### src/rtl/lap_stopwatch.sv
// Run/pause/clear BCD stopwatch (M:SS.t) with prescaled 0.1 s tick,
// up/down counting, saturate-or-wrap at the top, and a lap display hold.
module lap_stopwatch #(
    parameter int unsigned TICK_DIV = 10_000_000,
    parameter int unsigned MAX_MIN  = 9,
    parameter bit          WRAP     = 1'b0
) (
    input  logic        clk_i,
    input  logic        rst_ni,
    input  logic        start_i,
    input  logic        stop_i,
    input  logic        clear_i,
    input  logic        lap_i,
    input  logic        dir_i,
    input  logic        load_i,
    input  logic [15:0] load_val_i,
    output logic [3:0]  digit0_o,
    output logic [3:0]  digit1_o,
    output logic [3:0]  digit2_o,
    output logic [3:0]  digit3_o,
    output logic        running_o,
    output logic        lap_active_o,
    output logic        done_o,
    output logic        tick_o
);

    localparam int unsigned PW         = (TICK_DIV > 2) ? $clog2(TICK_DIV) : 1;
    localparam logic [PW-1:0] PRESC_LAST = PW'(TICK_DIV - 1);
    localparam logic [3:0]  MIN_TOP    = 4'(MAX_MIN);
    localparam logic [15:0] TIME_MAX   = {MIN_TOP, 4'd5, 4'd9, 4'd9};

    typedef enum logic {
        IDLE = 1'b0,
        RUN  = 1'b1
    } state_e;

    state_e          state_q, state_d;
    logic            dir_q, dir_d;
    logic [PW-1:0]   presc_q, presc_d;
    logic [15:0]     time_q, time_d;
    logic [15:0]     snap_q, snap_d;
    logic [15:0]     disp_q, disp_d;
    logic            lap_q, lap_d;
    logic            done_d, tick_d;

    logic            run_adv;
    logic            tick_cond;
    logic            start_ok;
    logic            at_max;
    logic [15:0]     time_inc;
    logic [15:0]     time_dec;
    logic            terminal;

    // BCD increment with full carry ripple; top wraps to zero
    function automatic logic [15:0] bcd_inc(input logic [15:0] t);
        logic [3:0] m, st, su, te;
        {m, st, su, te} = t;
        if (te != 4'd9) begin
            te = te + 4'd1;
        end else begin
            te = 4'd0;
            if (su != 4'd9) begin
                su = su + 4'd1;
            end else begin
                su = 4'd0;
                if (st != 4'd5) begin
                    st = st + 4'd1;
                end else begin
                    st = 4'd0;
                    m  = (m != MIN_TOP) ? m + 4'd1 : 4'd0;
                end
            end
        end
        return {m, st, su, te};
    endfunction

    // BCD decrement with full borrow ripple
    function automatic logic [15:0] bcd_dec(input logic [15:0] t);
        logic [3:0] m, st, su, te;
        {m, st, su, te} = t;
        if (te != 4'd0) begin
            te = te - 4'd1;
        end else begin
            te = 4'd9;
            if (su != 4'd0) begin
                su = su - 4'd1;
            end else begin
                su = 4'd9;
                if (st != 4'd0) begin
                    st = st - 4'd1;
                end else begin
                    st = 4'd5;
                    m  = (m != 4'd0) ? m - 4'd1 : MIN_TOP;
                end
            end
        end
        return {m, st, su, te};
    endfunction

    // Per-field clamp of a loaded BCD value
    function automatic logic [15:0] bcd_clamp(input logic [15:0] v);
        logic [3:0] m, st, su, te;
        m  = (v[15:12] > MIN_TOP) ? MIN_TOP : v[15:12];
        st = (v[11:8]  > 4'd5)    ? 4'd5    : v[11:8];
        su = (v[7:4]   > 4'd9)    ? 4'd9    : v[7:4];
        te = (v[3:0]   > 4'd9)    ? 4'd9    : v[3:0];
        return {m, st, su, te};
    endfunction

    // Shared decode: stop/clear pause the prescaler in the cycle they arrive
    always_comb begin
        run_adv   = (state_q == RUN) && !clear_i && !stop_i;
        tick_cond = run_adv && (presc_q == PRESC_LAST);
        at_max    = (time_q == TIME_MAX);
        time_inc  = bcd_inc(time_q);
        time_dec  = bcd_dec(time_q);
        start_ok  = (state_q == IDLE) && start_i && !clear_i && !load_i && !stop_i
                    && !(dir_i && (time_q == 16'h0000));
        terminal  = tick_cond && (dir_q ? (time_dec == 16'h0000) : (at_max && !WRAP));
    end

    // FSM state register
    always_ff @(posedge clk_i) begin
        if (!rst_ni) begin
            state_q <= IDLE;
        end else begin
            state_q <= state_d;
        end
    end

    // FSM next-state logic
    always_comb begin
        state_d = state_q;
        unique case (state_q)
            IDLE: if (start_ok) state_d = RUN;
            RUN:  if (clear_i || stop_i || terminal) state_d = IDLE;
            default: state_d = IDLE;
        endcase
    end

    // Datapath next values: time, prescaler, lap snapshot, pulses, display
    always_comb begin
        time_d  = time_q;
        snap_d  = snap_q;
        lap_d   = lap_q;
        presc_d = presc_q;
        dir_d   = dir_q;
        done_d  = 1'b0;
        tick_d  = 1'b0;
        if (clear_i) begin
            time_d  = 16'h0000;
            snap_d  = 16'h0000;
            lap_d   = 1'b0;
            presc_d = '0;
        end else begin
            if (load_i && (state_q == IDLE)) begin
                time_d = bcd_clamp(load_val_i);
            end
            if (start_ok) begin
                dir_d = dir_i;
            end
            if (run_adv) begin
                presc_d = tick_cond ? '0 : presc_q + PW'(1);
            end
            if (tick_cond) begin
                if (dir_q) begin
                    time_d = time_dec;
                    tick_d = 1'b1;
                    done_d = (time_dec == 16'h0000);
                end else if (at_max && !WRAP) begin
                    done_d = 1'b1;
                end else begin
                    time_d = time_inc;
                    tick_d = 1'b1;
                end
            end
            if (lap_i) begin
                if (!lap_q) begin
                    snap_d = time_q;
                    lap_d  = 1'b1;
                end else begin
                    lap_d  = 1'b0;
                end
            end
        end
        disp_d = lap_d ? snap_d : time_d;
    end

    // Datapath and output registers
    always_ff @(posedge clk_i) begin
        if (!rst_ni) begin
            time_q  <= 16'h0000;
            snap_q  <= 16'h0000;
            disp_q  <= 16'h0000;
            lap_q   <= 1'b0;
            presc_q <= '0;
            dir_q   <= 1'b0;
            done_o  <= 1'b0;
            tick_o  <= 1'b0;
        end else begin
            time_q  <= time_d;
            snap_q  <= snap_d;
            disp_q  <= disp_d;
            lap_q   <= lap_d;
            presc_q <= presc_d;
            dir_q   <= dir_d;
            done_o  <= done_d;
            tick_o  <= tick_d;
        end
    end

    assign digit0_o     = disp_q[3:0];
    assign digit1_o     = disp_q[7:4];
    assign digit2_o     = disp_q[11:8];
    assign digit3_o     = disp_q[15:12];
    assign running_o    = (state_q == RUN);
    assign lap_active_o = lap_q;

endmodule

### config.mk
export PLATFORM = ihp-sg13g2
export DESIGN_NAME = lap_stopwatch
export DESIGN_NICKNAME = d
export VERILOG_FILES = /design/src/rtl/lap_stopwatch.sv
export SDC_FILE = /design/constraint.sdc
export NUM_CORES = 1
export LEC_CHECK = 0
export BUFFER_PORTS_ARGS = -buffer_cell sg13g2_buf_2
export CAP_MARGIN = 30
export CORE_MARGIN = 35
export CORE_UTILIZATION = 65
export DETAILED_ROUTE_END_ITERATION = 7
export GPL_TIMING_DRIVEN = 0
export PLACE_DENSITY = 0.88
export SYNTH_ARGS = -nofsm -noshare
export SYNTH_HDL_FRONTEND = slang
export SYNTH_SLANG_ARGS = --single-unit
export TNS_END_PERCENT = 20
### constraint.sdc
create_clock -name clk_i -period 2.91 [get_ports clk_i]
set_input_delay 0.873 -clock clk_i [delete_from_list [all_inputs] [get_ports clk_i]]
set_output_delay 0.873 -clock clk_i [all_outputs]
set_load 0.03 [all_outputs]
**Word level (Yosys, flattened, before mapping)**

Cells that the tools add are included.
Widths: inputs -> output; s select.

- Register bits: 77
- Bits of input ports: 24
- Output and inout bits: 20
- Logic and storage cells: 103

- $add $sub $neg: 9
- Order comparisons: 4
- Equality and inequality tests: 6
- Muxes and demuxes: 45
- Bitwise gates (word level): 4
- Reduce and logical (&&, ||, !) cells: 26

Operators with widths:

| kind | number |
|---|---|
| $mux 16 | 9 |
| $mux 4 | 24 |
| $logic_not 16->1 | 2 |
| $add 24x1->24 const B | 1 |
| $eq 24x24->1 const B | 1 |
| $mux 24 | 1 |
| $add 4x1->4 const B | 4 |
| $eq 16x16->1 const B | 1 |
| $reduce_bool 4->1 | 4 |
| $sub 4x1->4 const B | 4 |
| $gt 4x4->1 const B | 3 |
| $ne 4x4->1 const B | 3 |
| $logic_and 1x1->1 | 11 |
| $mux 1 | 10 |
| $gt 4x3->1 const B | 1 |
| $logic_not 1->1 | 4 |
| $ne 4x3->1 const B | 1 |
| $not 1->1 | 4 |
| $reduce_or 3->1 | 1 |
| $logic_or 1x1->1 | 2 |
| $pmux 1 s2 | 1 |
| $reduce_and 2->1 | 1 |
| $reduce_or 2->1 | 1 |

**Depth between registers and ports, before layout**

Gate-level depths: netlist (run 1).

- Depth after elaboration: 11
- Gate-level depth with buffers: 10
- Depth with buffers taken out: 7

**Worst setup path before layout (run 1)**

OpenSTA, ideal clock, no wires.

- Kind: in2reg
- From: in clear_i
- To: reg presc_q[17]
- Library setup time: 122 ps
- Data arrival time: 1,824 ps
- Data required time: 2,788 ps
- Slack: 964 ps
- Cell stages on the path: 8
- Path buffers: 1
- Path through: nor2_2 -> nand4_1 -> nor2_2 -> and3_1 -> buf_8 -> nand4_1 -> xor2_1 -> nor2_1

- Longest elaborated chain between the ends: 5
- Elaborated cells on any way between the ends: 6
- Those cells by class: 1 x mux; 5 x reduce/logical

Ends and longest elaborated chain:

| what | line | source |
|---|---|---|
| from (decl) | 12 | `input logic clear_i,` |
| $logic_not 1->1 | 112 | `run_adv = (state_q == RUN) && !clear_i && !stop_i;` |
| $logic_and 1x1->1 (2 in a row) | 112 |  |
| $logic_and 1x1->1 | 113 | `tick_cond = run_adv && (presc_q == PRESC_LAST);` |
| $mux 24 | 163 | `presc_d = tick_cond ? '0 : presc_q + PW'(1);` |
| to (signal assigned) | 205 | `presc_q <= presc_d;` |
| to (decl) | 39 | `logic [PW-1:0] presc_q, presc_d;` |

Parallel ways exist; a longest one is shown, timed or not.
A chain may end at the register's enable or synchronous reset.

**Final worst setup path (run 1)**

- From: in clear_i
- To: reg disp_q[5]

- Longest elaborated chain between the ends: 7
- Elaborated cells on any way between the ends: 9
- Those cells by class: 5 x mux; 4 x reduce/logical

Ends and longest elaborated chain:

| what | line | source |
|---|---|---|
| $logic_not 1->1 | 112 |  |
| $logic_and 1x1->1 (2 in a row) | 112 |  |
| $logic_and 1x1->1 | 113 |  |
| $mux 16 | 165 | `if (tick_cond) begin` |
| $mux 16 | 150 | `if (clear_i) begin` |
| $mux 16 * | 186 | `disp_d = lap_d ? snap_d : time_d;` |
| to (signal assigned) | 203 | `disp_q <= disp_d;` |
| to (decl) | 42 | `logic [15:0] disp_q, disp_d;` |

Every way passes the cells marked *; elsewhere a longest branch is shown, timed or not.

==> results of run 1 <==
## through the flow
step | total power, uW | cells | util, %
after global placement | 1630 | 715 | 74.0
after floorplan | 1580 | 672 | -
final | 2330 | 766 | 78.8
after global routing | 2400 | 766 | 78.8
after CTS | 2340 | 766 | 78.8
after detailed placement | 1640 | 746 | 75.7
## area by class of cell
cell class                      instances  area (sq um)
Multi-Input combinational cell        451          4370
Sequential cell                        77          3770
Fill cell                             581          2790
Timing Repair Buffer                   74           615
Buffer                                 52           581
Tie cell                               77           559
Clock buffer                           17           392
Inverter                               15          81.6
Clock inverter                          3          16.3
## routing by layer
layer / part of all wire, % / global-route usage [%] / vias up / wire, microns
Metal5: 0.36 / 0 / - / 73
Metal2: 51 / 21.0 / 2221 / 10500
Metal1: - / - / 2390 / -
Metal3: 39 / 11.1 / 286 / 8010
Metal4: 8.9 / 0.512 / 9 / 1810
## cell families (layout without fill, tap and decap cells)
| logic type | Yosys count | in the layout | share of synthesized area (%) |
|---|---|---|---|
| flip-flops | 77 | 77 | 42.8 |
| other | 1 | 77 | 0.0824 |
| multiplexers | 8 | 8 | 1.69 |
| XOR/XNOR | 25 | 25 | 4.12 |
| AO/OA/AOI/OAI | 136 | 136 | 15.1 |
| buffers and inverters | 67 | 161 | 7.52 |
| AND/OR/NAND/NOR | 282 | 282 | 28.7 |
## sequential cells by signal (all words and copies together) (netlist names)
name	cells
time_q	16
done_o	1
snap_q	16
running_o	1
dir_q	1
tick_o	1
presc_q	24
lap_active_o	1
disp_q	16
## how the worst max path moves through the flow
stage          slack [ns]     endpoint     from
5_1_grt              0.52    disp_q[5]  clear_i
2_1_floorplan        0.96  presc_q[17]  clear_i
3_3_place_gp         0.46    disp_q[0]  clear_i
4_1_cts              0.64    disp_q[5]  clear_i
6_report             0.57    disp_q[5]  clear_i
3_5_place_dp         0.29    disp_q[5]  clear_i
## worst max-delay path, cell delays in order
cell and delay [ns]:
buf_2 0.08, nor2_2 0.14, and3_1 0.16, buf_2 0.11, nand4_1 0.12, buf_2 0.13
buf_1 0.16, buf_2 0.13, buf_1 0.17, o21ai_1 0.14, o21ai_1 0.14, o21ai_1 0.07
nand3_1 0.10
## placed cells by master, fill, tap and decap left out, drive strengths merged
| cell | netlist | final |
|---|---|---|
| nor3 | 18 | 18 |
| a21oi | 56 | 56 |
| and4 | 6 | 6 |
| a21o | 4 | 4 |
| or3 | 2 | 2 |
| or2 | 4 | 4 |
| nand3b | 9 | 9 |
| a221oi | 7 | 7 |
| nand3 | 24 | 24 |
| dfrbpq | 77 | 77 |
| dlygate4sd2 | 1 | 1 |
| nor4 | 7 | 7 |
| nor2b | 12 | 12 |
| mux2 | 8 | 8 |
| buf | 51 | 142 |
| a22oi | 18 | 18 |
| o21ai | 51 | 51 |
| inv | 15 | 18 |
| xor2 | 18 | 18 |
| xnor2 | 7 | 7 |
| nand2b | 13 | 13 |
| or4 | 3 | 3 |
| and2 | 21 | 21 |
| nand4 | 22 | 22 |
| nand2 | 71 | 71 |
| tiehi | 1 | 77 |
| nor2 | 65 | 65 |
| and3 | 5 | 5 |
## power groups by stage
stage	clock network, uW	logic [uW]	registers [uW]
6_report	696	183	1450
5_1_grt	749	199	1450
2_1_floorplan	0	109	1470
3_3_place_gp	0	163	1470
4_1_cts	710	178	1450
3_5_place_dp	0	176	1470
==> key figures, run 1 <==
Clocking
  • Worst-path clk slew: approximately 0.030 ns
  • Post-CTS Resized: 0
  • Cts bufs inserted: 17
  • Buffer count from post-CTS setup fixing: 0
  • Number of sinks driven by the clock tree: 77
  • # hold bufs at CTS: 0
  • H-tree levels: 4
  • Clock tree root buffer cell: buf_4
  • TritonCTS clock tree: done
  • CTS Buffer Depth: 2
  • Clock insertion delay at the later pin of the skew report: approximately 0.33 ns

Routing
  • Via density per instance: around 6.4
  • Overall routed net length: 20,400 microns
  • Remaining design rule violation count: 0
  • Total number of vias: between 4,000 and 5,000
  • First-pass DRT Iterations: 4
  • Post-detailed-route wirelength per cell: between 20 and 30 microns
  • Post-detailed-route count of antenna-violating nets: 0
  • Initial DRC Count: 340

STA
  • Setup skew after layout: approximately 0.008 ns
  • Unrepaired setup endpoints after global routing: false
  • # setup viols final: 0
  • Number of slew-limit violations in the final report: 0
  • Minimum clock period after layout: around 2.3 ns
  • Final Worst Setup Slack: around 0.57 ns
  • Worst-margin pin slew: roughly 0.43 ns
  • Count of final hold-check violations: 0
  • Pins over their fanout limit: 1
  • Worst relative slew slack: between 80% and 90%
  • Final-layout worst hold slack: a little over 0.3 ns
  • FMAX: 427 MHz
  • Aggregate negative setup slack: 0 ns
  • Share of the clock period used by the worst path: 80.5%

Floorplan
  • N_taps: 0
  • # IOs: 44
  • Die Outline Area: around 0.035 sq mm
  • Die W: 186 microns
  • Core area: 0.0132 sq mm
  • Initial Util: approximately two thirds
  • Vertical die dimension: between 150 and 200 microns
  • Total number of placement rows: 30

Cells and area
  • # nets final: about 790
  • Ant diodes: 0
  • Fraction of final layout cells with drive strength greater than 1: between 10% and 20%
  • Area Growth Syn to Fin: 17.9%
  • Final Cell Area: 0.0104 sq mm

Logic synthesis
  • Cell Area, Synth: around 0.009 sq mm
  • Synthesized flop and latch total: 77
  • Most frequent cell after synthesis: dfrbpq_1
  • Synth Area per Inst: 14.8 sq um
  • Synth top area share: 42.8%
  • Leading register cell type out of synthesis: dfrbpq_1
  • Most area-hungry cell type in the Yosys netlist: dfrbpq_1
  • Synth Warn #: 1
  • Most numerous cell types in the synthesized netlist: dfrbpq_1, nand2_1, nor2_1
  • Synth cell types: 38
  • Leading cell types by total area after synthesis: dfrbpq_1, nand2_1, a21oi_1, o21ai_1, nor2_1
  • Sequential area share after synthesis: a little over two fifths
  • Cells after synthesis: between 500 and 600

Setup path
  • Endpoint of the worst-slack reg-to-reg timing path: disp_q[0]
  • Worst Reg2Reg Path Length in Cells: 12
  • Largest driver fanout on the critical path: 8
  • Sort of element at the start of the critical path: input port
  • Req. time, crit path: 3.11 ns
  • Worst endpoint data arrival time: 2.54 ns
  • Startpoint of the most critical register-to-register path: time_q[2]
  • Worst Setup End Kind: flip-flop
  • Setup slack of the most critical reg-to-reg path: approximately 0.86 ns
  • Classification of the worst setup path: in -> reg

Power and ir drop
  • Switching power of the nets: between 400 and 500 uW
  • Standby leakage power: 0.232 uW
  • Part of the total power dissipated in sequential elements: between 60% and 70%
  • Combinational power share: slightly below 8%
  • Share of power burned in the clock network: 29.8%
  • Worst VDD drop: 0.00406 V
  • Total power density per cell area: 225 mW/mm^2
  • Sw Share: about 17%
  • Total internal power: a little under 2000 uW

Global route
  • Maximum number of pins on one net before global-route repair: 17
  • Wire length of the first global-routing pass: between 30,000 and 40,000 microns
  • Global routing usage summed across all routing layers: under 10%
  • Global route total overflow: 0
  • Initial antenna violation count: 0
  • Number of global-route vias before repair: 4,649

Placement
  • HPWL after detailed placement: between 15,000 and 20,000 microns
  • Routability cong.: 0.516
  • Worst slack at placement: approximately 0.29 ns
  • Placed Area: 0.00997 sq mm
  • # port buffers: 43

Min path
  • Type of the worst min-delay path: reg -> reg
  • Worst Hold Path Cells: 2
  • End of the worst hold path: snap_q[1]
  • Worst min-delay path startpoint: snap_q[1]

Outcome
  • Status: finished with violations
  • Violations in the final reports: fanout limit

Job
  • Max-cap check violation count: 0
Power figures use the tool's default switching activity.
==> run 2: changes to the inputs <==
--- a/config.mk
+++ b/config.mk
@@ -5,13 +5,14 @@
 export SDC_FILE = /design/constraint.sdc
 export NUM_CORES = 1
 export LEC_CHECK = 0
+export ABC_AREA = 1
 export BUFFER_PORTS_ARGS = -buffer_cell sg13g2_buf_2
 export CAP_MARGIN = 30
 export CORE_MARGIN = 35
-export CORE_UTILIZATION = 65
+export CORE_UTILIZATION = 60
 export DETAILED_ROUTE_END_ITERATION = 7
 export GPL_TIMING_DRIVEN = 0
-export PLACE_DENSITY = 0.88
+export PLACE_DENSITY = 0.82
 export SYNTH_ARGS = -nofsm -noshare
 export SYNTH_HDL_FRONTEND = slang
 export SYNTH_SLANG_ARGS = --single-unit
==> constraint.sdc (replaced) <==
create_clock -name clk_i -period 2.3 [get_ports clk_i]
set_input_delay 0.69 -clock clk_i [delete_from_list [all_inputs] [get_ports clk_i]]
set_output_delay 0.69 -clock clk_i [all_outputs]
set_load 0.03 [all_outputs]
==> run 2 against run 1 <==
  * The flow still finishes with violations (fanout limit)
  * First-iteration DRC count up 19%
  * Total power up 30%
  * Synthesized cell count up 2.9%
  * Sequential power up 30%
  * Wire length down 9.4%
  * Register-to-register slack worse by 0.40 ns
  * Combinational power up 51%
  * Highest routed layer unchanged
==> key figures, run 2 <==
Clocking
  • H-tree levels: 4 (unchanged)
  • Buffer count from post-CTS setup fixing: 0 (unchanged)
  • Cts bufs inserted: 17 (unchanged)
  • Clock tree root buffer cell: buf_4
  • CTS Buffer Depth: 2 (unchanged)
  • # hold bufs at CTS: 0 (unchanged)
  • TritonCTS clock tree: done
  • Post-CTS Resized: 0 (unchanged)
  • Worst-path clk slew: 0.03 ns (about the same)
  • Clock insertion delay at the later pin of the skew report: 0.33 ns (about the same)
  • Number of sinks driven by the clock tree: 77 (unchanged)

Cells and area
  • # nets final: 795 (+0.76%)
  • Area of all sequential standard cells: 0.00377 sq mm (unchanged)
  • Fraction of final layout cells with drive strength greater than 1: 11.8% (-0.75 points)
  • Commonest cells after routing, fill and taps aside: nand2_1, dfrbpq_1, tiehi, nor2_1, inv_1
  • Area Growth Syn to Fin: 18.0%
  • Most flop-heavy register: presc_q
  • Number of flip-flops in the largest register: 24 (unchanged)
  • Area of combinational cells with multiple inputs: 0.00390 sq mm (-11%)
  • Ant diodes: 0 (unchanged)
  • Most common library cell in the layout ignoring fill and taps: nand2_1
  • Filler cells: 658 (+13%)
  • Fin cells: 772 (+0.78%)

Outcome
  • Violations in the final reports: fanout limit
  • Status: finished with violations

STA
  • Unrepaired setup endpoints after global routing: false
  • Share of the clock period used by the worst path: 88.4%
  • FMAX: slightly below 500 MHz
  • Final-layout worst hold slack: 0.315 ns (+0.0115 ns)
  • Number of slew-limit violations in the final report: 0 (unchanged)
  • Setup skew after layout: 0.00685 ns (-0.00112 ns)
  • Worst relative slew slack: 84.8% (+2.0 points)
  • Pins over their fanout limit: 1 (unchanged)
  • Worst-margin pin slew: 0.381 ns (-0.0490 ns)
  • Minimum clock period after layout: 2.03 ns
  • Count of final hold-check violations: 0 (unchanged)
  • Aggregate negative setup slack: 0 ns (unchanged)
  • # setup viols final: 0 (unchanged)

Routing
  • Initial DRC Count: 403 (+19%)
  • First-pass DRT Iterations: 4 (unchanged)
  • Remaining design rule violation count: 0 (unchanged)
  • Post-detailed-route wirelength per cell: 23.9 microns (-10%)
  • Post-detailed-route count of antenna-violating nets: 0 (unchanged)
  • Overall routed net length: 18,400 microns (-9.4%)
  • Total number of vias: 4,620 (-5.8%)
  • Via density per instance: 5.98 (-6.6%)

Floorplan
  • Die Outline Area: 0.0351 sq mm (+1.1%)
  • Vertical die dimension: 187 microns (+0.54%)
  • N_taps: 0 (unchanged)
  • Total number of placement rows: 30 (unchanged)
  • # IOs: 44 (unchanged)
  • Die W: 187 microns (+0.54%)
  • Core area: 0.0133 sq mm (+0.83%)
  • Initial Util: 62.3% (-4.6 points)

Logic synthesis
  • Synth cell types: 31 (-18%)
  • Sequential area share after synthesis: 45.6% (+2.8 points)
  • Cell Area, Synth: 0.00827 sq mm (-6.1%)
  • Leading register cell type out of synthesis: dfrbpq_1
  • Cells after synthesis: 613 (+2.9%)
  • Synth Warn #: 1 (unchanged)
  • Most area-hungry cell type in the Yosys netlist: dfrbpq_1
  • Most numerous cell types in the synthesized netlist: nand2_1, dfrbpq_1, nor2_1
  • Synthesized flop and latch total: 77 (unchanged)
  • Synth top area share: 45.6% (+2.8 points)
  • Most frequent cell after synthesis: nand2_1
  • Synth Area per Inst: 13.5 sq um (-8.7%)
  • Leading cell types by total area after synthesis: dfrbpq_1, nand2_1, o21ai_1, a21oi_1, nor2_1

Placement
  • Routability cong.: 0.510 (-1.2%)
  • Total instance count after detailed placement: 752 (+0.80%)
  • # port buffers: 41 (-4.7%)
  • HPWL after detailed placement: 14,800 microns (-7.7%)

Setup path
  • Classification of the worst setup path: in -> reg
  • Worst Setup End Kind: flip-flop
  • Worst endpoint data arrival time: 2.24 ns (-0.30 ns)
  • Worst setup path startpoint: clear_i
  • Startpoint of the most critical register-to-register path: time_q[3]
  • Req. time, crit path: 2.50 ns (-0.61 ns)
  • Largest driver fanout on the critical path: 8 (unchanged)
  • Sort of element at the start of the critical path: input port

Power and ir drop
  • Share of power burned in the clock network: 29.1% (-0.7 points)
  • Worst VDD drop: 0.00639 V (+57%)
  • Total power density per cell area: 311 mW/mm^2 (+38%)
  • Switching power of the nets: 558 uW (+38%)
  • Sw Share: 18.4% (+1.1 points)
  • Standby leakage power: 0.260 uW (+12%)
  • Combinational power share: 9.1% (+1.3 points)
  • Part of the total power dissipated in sequential elements: 61.8% (-0.5 points)
  • Total internal power: 2480 uW (+29%)
  • Tot Pwr: 3040 uW (+30%)

Global route
  • Initial antenna violation count: 0 (unchanged)
  • Wire length of the first global-routing pass: 28,500 microns (-8.4%)
  • Maximum number of pins on one net before global-route repair: 17 (unchanged)
  • Global route total overflow: 0 (unchanged)
  • Number of global-route vias before repair: 4,522 (-2.7%)
  • Global routing usage summed across all routing layers: 6.85% (-1.0 points)

Min path
  • Type of the worst min-delay path: reg -> reg
  • Worst min-delay path startpoint: presc_q[1]

Job
  • Max-cap check violation count: 0 (unchanged)
[run 2: cell count changes in the layout (fill, tap and decap cells not counted), sizes merged, moves of 8 or more]
cell / previous run / this run
a22oi: 18 / 8
buf: 142 / 109
inv: 18 / 68
mux2: 8 / 0
nand2: 71 / 95
nand2b: 13 / 4
nand3: 24 / 35
nand3b: 9 / 1
nand4: 22 / 9
nor2: 65 / 77
nor3: 18 / 32
o21ai: 51 / 64
xor2: 18 / 1
[run 2: area by class of cell]
type	count	area share [%]
buffer	29	2.40
clock buffer	17	4.01
clock inverter	3	0.167
inverter	65	3.68
multi-input combinational	441	39.9
sequential	77	38.6
tie	77	5.72
timing repair buffer	63	5.45
[run 2: layer usage]
layer	global-route usage, %	up-vias	routed length [microns]
Metal5	0	-	30
Metal4	0.0486	6	1180
Metal3	11.8	240	8520
Metal2	15.9	2040	8710
Metal1	-	2334	-
[run 2: per-stage QoR]
stage,worst slack [ns],area [sq um],utilization [%]
after floorplan,0.505,8820,-
after global placement,0.106,9190,69.2
after detailed placement,-0.0884,9350,70.4
after CTS,0.254,9760,73.5
after global routing,0.0986,9760,73.5
final,0.266,9760,73.5
[run 2: power by group through the flow]
stage	combinational (uW)	clock, uW	sequential, uW
3_3_place_gp	254	0	1890
4_1_cts	270	898	1880
6_report	276	886	1880
3_5_place_dp	268	0	1900
5_1_grt	304	950	1880
2_1_floorplan	154	0	1920
[run 2: worst max-delay path, stage by stage]
cell and delay, ns:
buf_4 0.08, nor2_1 0.09, nand2_2 0.12, nor4_1 0.26, nand2_1 0.13, buf_4 0.11
buf_1 0.17, nor2_2 0.25, nor2b_1 0.08, o21ai_1 0.15, a21oi_1 0.10
[run 2: worst paths after layout]
path,to,slack (ns),depth (start not counted)
worst min register to register,presc_q[1],0.31,2
worst max-delay path,disp_q[2],0.27,11
worst max register to register,disp_q[8],0.46,15
worst min-delay path,presc_q[1],0.31,2
[run 2: cells by family (layout without fill, tap and decap cells)]
| logic type | after synthesis | in the layout | share of synthesized area (%) |
|---|---|---|---|
| compound gates | 135 | 135 | 15.3 |
| simple gates | 303 | 303 | 31.3 |
| flops | 77 | 77 | 45.6 |
| other cells | 1 | 77 | 0.0878 |
| xor+xnor | 3 | 3 | 0.527 |
| buf+inv | 94 | 177 | 7.17 |
==> run 3: changes to the inputs <==
--- a/config.mk
+++ b/config.mk
@@ -12,7 +12,7 @@
 export CORE_UTILIZATION = 60
 export DETAILED_ROUTE_END_ITERATION = 7
 export GPL_TIMING_DRIVEN = 0
-export PLACE_DENSITY = 0.82
+export PLACE_DENSITY = 0.8
 export SYNTH_ARGS = -nofsm -noshare
 export SYNTH_HDL_FRONTEND = slang
 export SYNTH_SLANG_ARGS = --single-unit
==> run 3 against run 2 <==
  * The flow still finishes with violations (fanout limit)
  * Critical path depth did not move
  * First-iteration DRC count fell by 5.5%
  * Global-route usage rose by 0.13 points
  * Flip-flop and latch count is the same
  * Worst hold slack better by 0.00056 ns
  * Count of clock-buffer cells in the layout is the same
  * Largest power group unchanged
  * Final area is the same
  * Setup slack got worse by 0.060 ns
  * Fmax down 2.9%
  * Die area stayed put
  * Cell count unchanged
  * Sequential share of layout area unchanged
==> key figures, run 3 (same netlist as run 2, synthesis figures left out) <==
Floorplan
  • # IOs: 44 (unchanged)
  • Die W: 187 microns (unchanged)
  • Die Outline Area: 0.0351 sq mm (unchanged)
  • Initial Util: 62.3% (unchanged)
  • Vertical die dimension: 187 microns (unchanged)
  • Core area: 0.0133 sq mm (unchanged)
  • Total number of placement rows: 30 (unchanged)
  • N_taps: 0 (unchanged)

STA
  • Number of slew-limit violations in the final report: 0 (unchanged)
  • Setup skew after layout: 0.00554 ns (-0.00131 ns)
  • Worst-margin pin slew: 0.358 ns (-0.0232 ns)
  • FMAX: 477 MHz (-2.9%)
  • Final Worst Setup Slack: 0.206 ns (-0.0603 ns)
  • Minimum clock period after layout: 2.09 ns (+0.0603 ns)
  • Aggregate negative setup slack: 0 ns (unchanged)
  • # setup viols final: 0 (unchanged)
  • Share of the clock period used by the worst path: 91.1% (+2.6 points)
  • Count of final hold-check violations: 0 (unchanged)
  • Pins over their fanout limit: 1 (unchanged)
  • Worst relative slew slack: 85.7% (+0.92 points)
  • Unrepaired setup endpoints after global routing: false

Placement
  • Placed Area: 0.00935 sq mm (unchanged)
  • # port buffers: 41 (unchanged)
  • HPWL after detailed placement: 14,800 microns (-0.17%)
  • Worst slack at placement: -0.0559 ns (+0.0325 ns)
  • Routability cong.: 0.518 (+1.6%)

Global route
  • Global route total overflow: 0 (unchanged)
  • Global routing usage summed across all routing layers: 6.98% (+0.13 points)
  • Initial antenna violation count: 0 (unchanged)
  • Wire length of the first global-routing pass: 28,800 microns (+1.2%)
  • Number of global-route vias before repair: 4,453 (-1.5%)
  • Maximum number of pins on one net before global-route repair: 17 (unchanged)

Power and ir drop
  • Standby leakage power: 0.260 uW (+0.31%)
  • Total power density per cell area: 311 mW/mm^2 (about the same)
  • Worst VDD drop: 0.00555 V (-13%)

Outcome
  • Status: finished with violations
  • Violations in the final reports: fanout limit

Cells and area
  • Filler cells: 665 (+1.1%)
  • Most common library cell in the layout ignoring fill and taps: nand2_1
  • Ant diodes: 0 (unchanged)
  • Area Growth Syn to Fin: 18.0% (unchanged)
  • Fraction of final layout cells with drive strength greater than 1: 11.8% (unchanged)
  • Area of all sequential standard cells: 0.00377 sq mm (unchanged)
  • Final Cell Area: 0.00976 sq mm (unchanged)
  • Most flop-heavy register: presc_q
  • Number of flip-flops in the largest register: 24 (unchanged)
  • # nets final: 795 (unchanged)
  • Util after Layout: 73.5% (unchanged)
  • Commonest cells after routing, fill and taps aside: nand2_1, dfrbpq_1, tiehi, nor2_1, inv_1
  • Area of combinational cells with multiple inputs: 0.00390 sq mm (unchanged)

Routing
  • First-pass DRT Iterations: 5 (+1)
  • Via density per instance: 5.93 (-0.87%)
  • Total number of vias: 4,580 (-0.87%)
  • Initial DRC Count: 381 (-5.5%)
  • Post-detailed-route wirelength per cell: 23.6 microns (-1.4%)
  • Overall routed net length: 18,200 microns (-1.4%)
  • Remaining design rule violation count: 0 (unchanged)
  • Post-detailed-route count of antenna-violating nets: 0 (unchanged)

Clocking
  • # hold bufs at CTS: 0 (unchanged)
  • Post-CTS Resized: 0 (unchanged)
  • TritonCTS clock tree: done
  • Worst-path clk slew: 0.03 ns (about the same)
  • Number of sinks driven by the clock tree: 77 (unchanged)
  • Clock tree root buffer cell: buf_4
  • Cts bufs inserted: 17 (unchanged)
  • Clock insertion delay at the later pin of the skew report: 0.34 ns (about the same)
  • CTS Buffer Depth: 2 (unchanged)
  • H-tree levels: 4 (unchanged)
  • Buffer count from post-CTS setup fixing: 0 (unchanged)

Min path
  • Type of the worst min-delay path: reg -> reg

Setup path
  • Req. time, crit path: 2.50 ns (about the same)
  • Sort of element at the start of the critical path: input port
  • Worst Setup End Kind: flip-flop
  • Classification of the worst setup path: in -> reg
  • Worst endpoint data arrival time: 2.29 ns (+0.05 ns)
  • Largest driver fanout on the critical path: 8 (unchanged)

Job
  • Max-cap check violation count: 0 (unchanged)
run 3: cell counts in the layout (fill, tap and decap cells not counted):
Identical to the previous run, type by type.
run 3: metal layers:
| layer | global-route usage, % | vias to the layer above | share of wire (%) | wire (microns) |
|---|---|---|---|---|
| Metal5 | 0 | - | 0.12 | 22 |
| Metal2 | 16.5 | 2045 | 48 | 8770 |
| Metal1 | - | 2338 | - | - |
| Metal4 | 0.0729 | 4 | 5.7 | 1040 |
| Metal3 | 11.9 | 193 | 46 | 8360 |
run 3: final timing paths:
kind / start / end / slack (ns) / depth (start not counted)
min: presc_q[16] / presc_q[16] / 0.32 / 2
max reg2reg: time_q[3] / disp_q[8] / 0.46 / 15
max: clear_i / disp_q[4] / 0.21 / 11
min reg2reg: presc_q[16] / presc_q[16] / 0.32 / 2
run 3: metrics by stage:
stage               power [uW]  std cells  hold WS [ns]
CTS                       3040        772         0.307
finish                    3040        772         0.315
global placement          2150        730         0.295
floorplan                 2070        689         0.275
detailed placement        2170        752         0.295
global route              3130        772         0.322
run 3: area by class of cell:
| type | count | share of cell area (%) |
|---|---|---|
| Multi-Input combinational cell | 441 | 39.9 |
| Clock inverter | 3 | 0.167 |
| Sequential cell | 77 | 38.6 |
| Buffer | 29 | 2.40 |
| Clock buffer | 17 | 4.01 |
| Timing Repair Buffer | 63 | 5.45 |
| Inverter | 65 | 3.68 |
| Tie cell | 77 | 5.72 |
run 3: critical path: stages:
cell and delay, ns:
buf_4 0.08, nor2_1 0.09, nand2_2 0.14, nor4_1 0.28, nand2_1 0.13, buf_4 0.11, buf_1 0.18, nor2_2 0.23
nor2b_1 0.08, o21ai_1 0.17, a21oi_1 0.12
run 3: where the power goes:
group	switching [uW]	total [uW]	internal, uW
Clock	353	881	528
Combinational	191	278	87.2
Sequential	11.5	1880	1870
Total	555	3040	2480
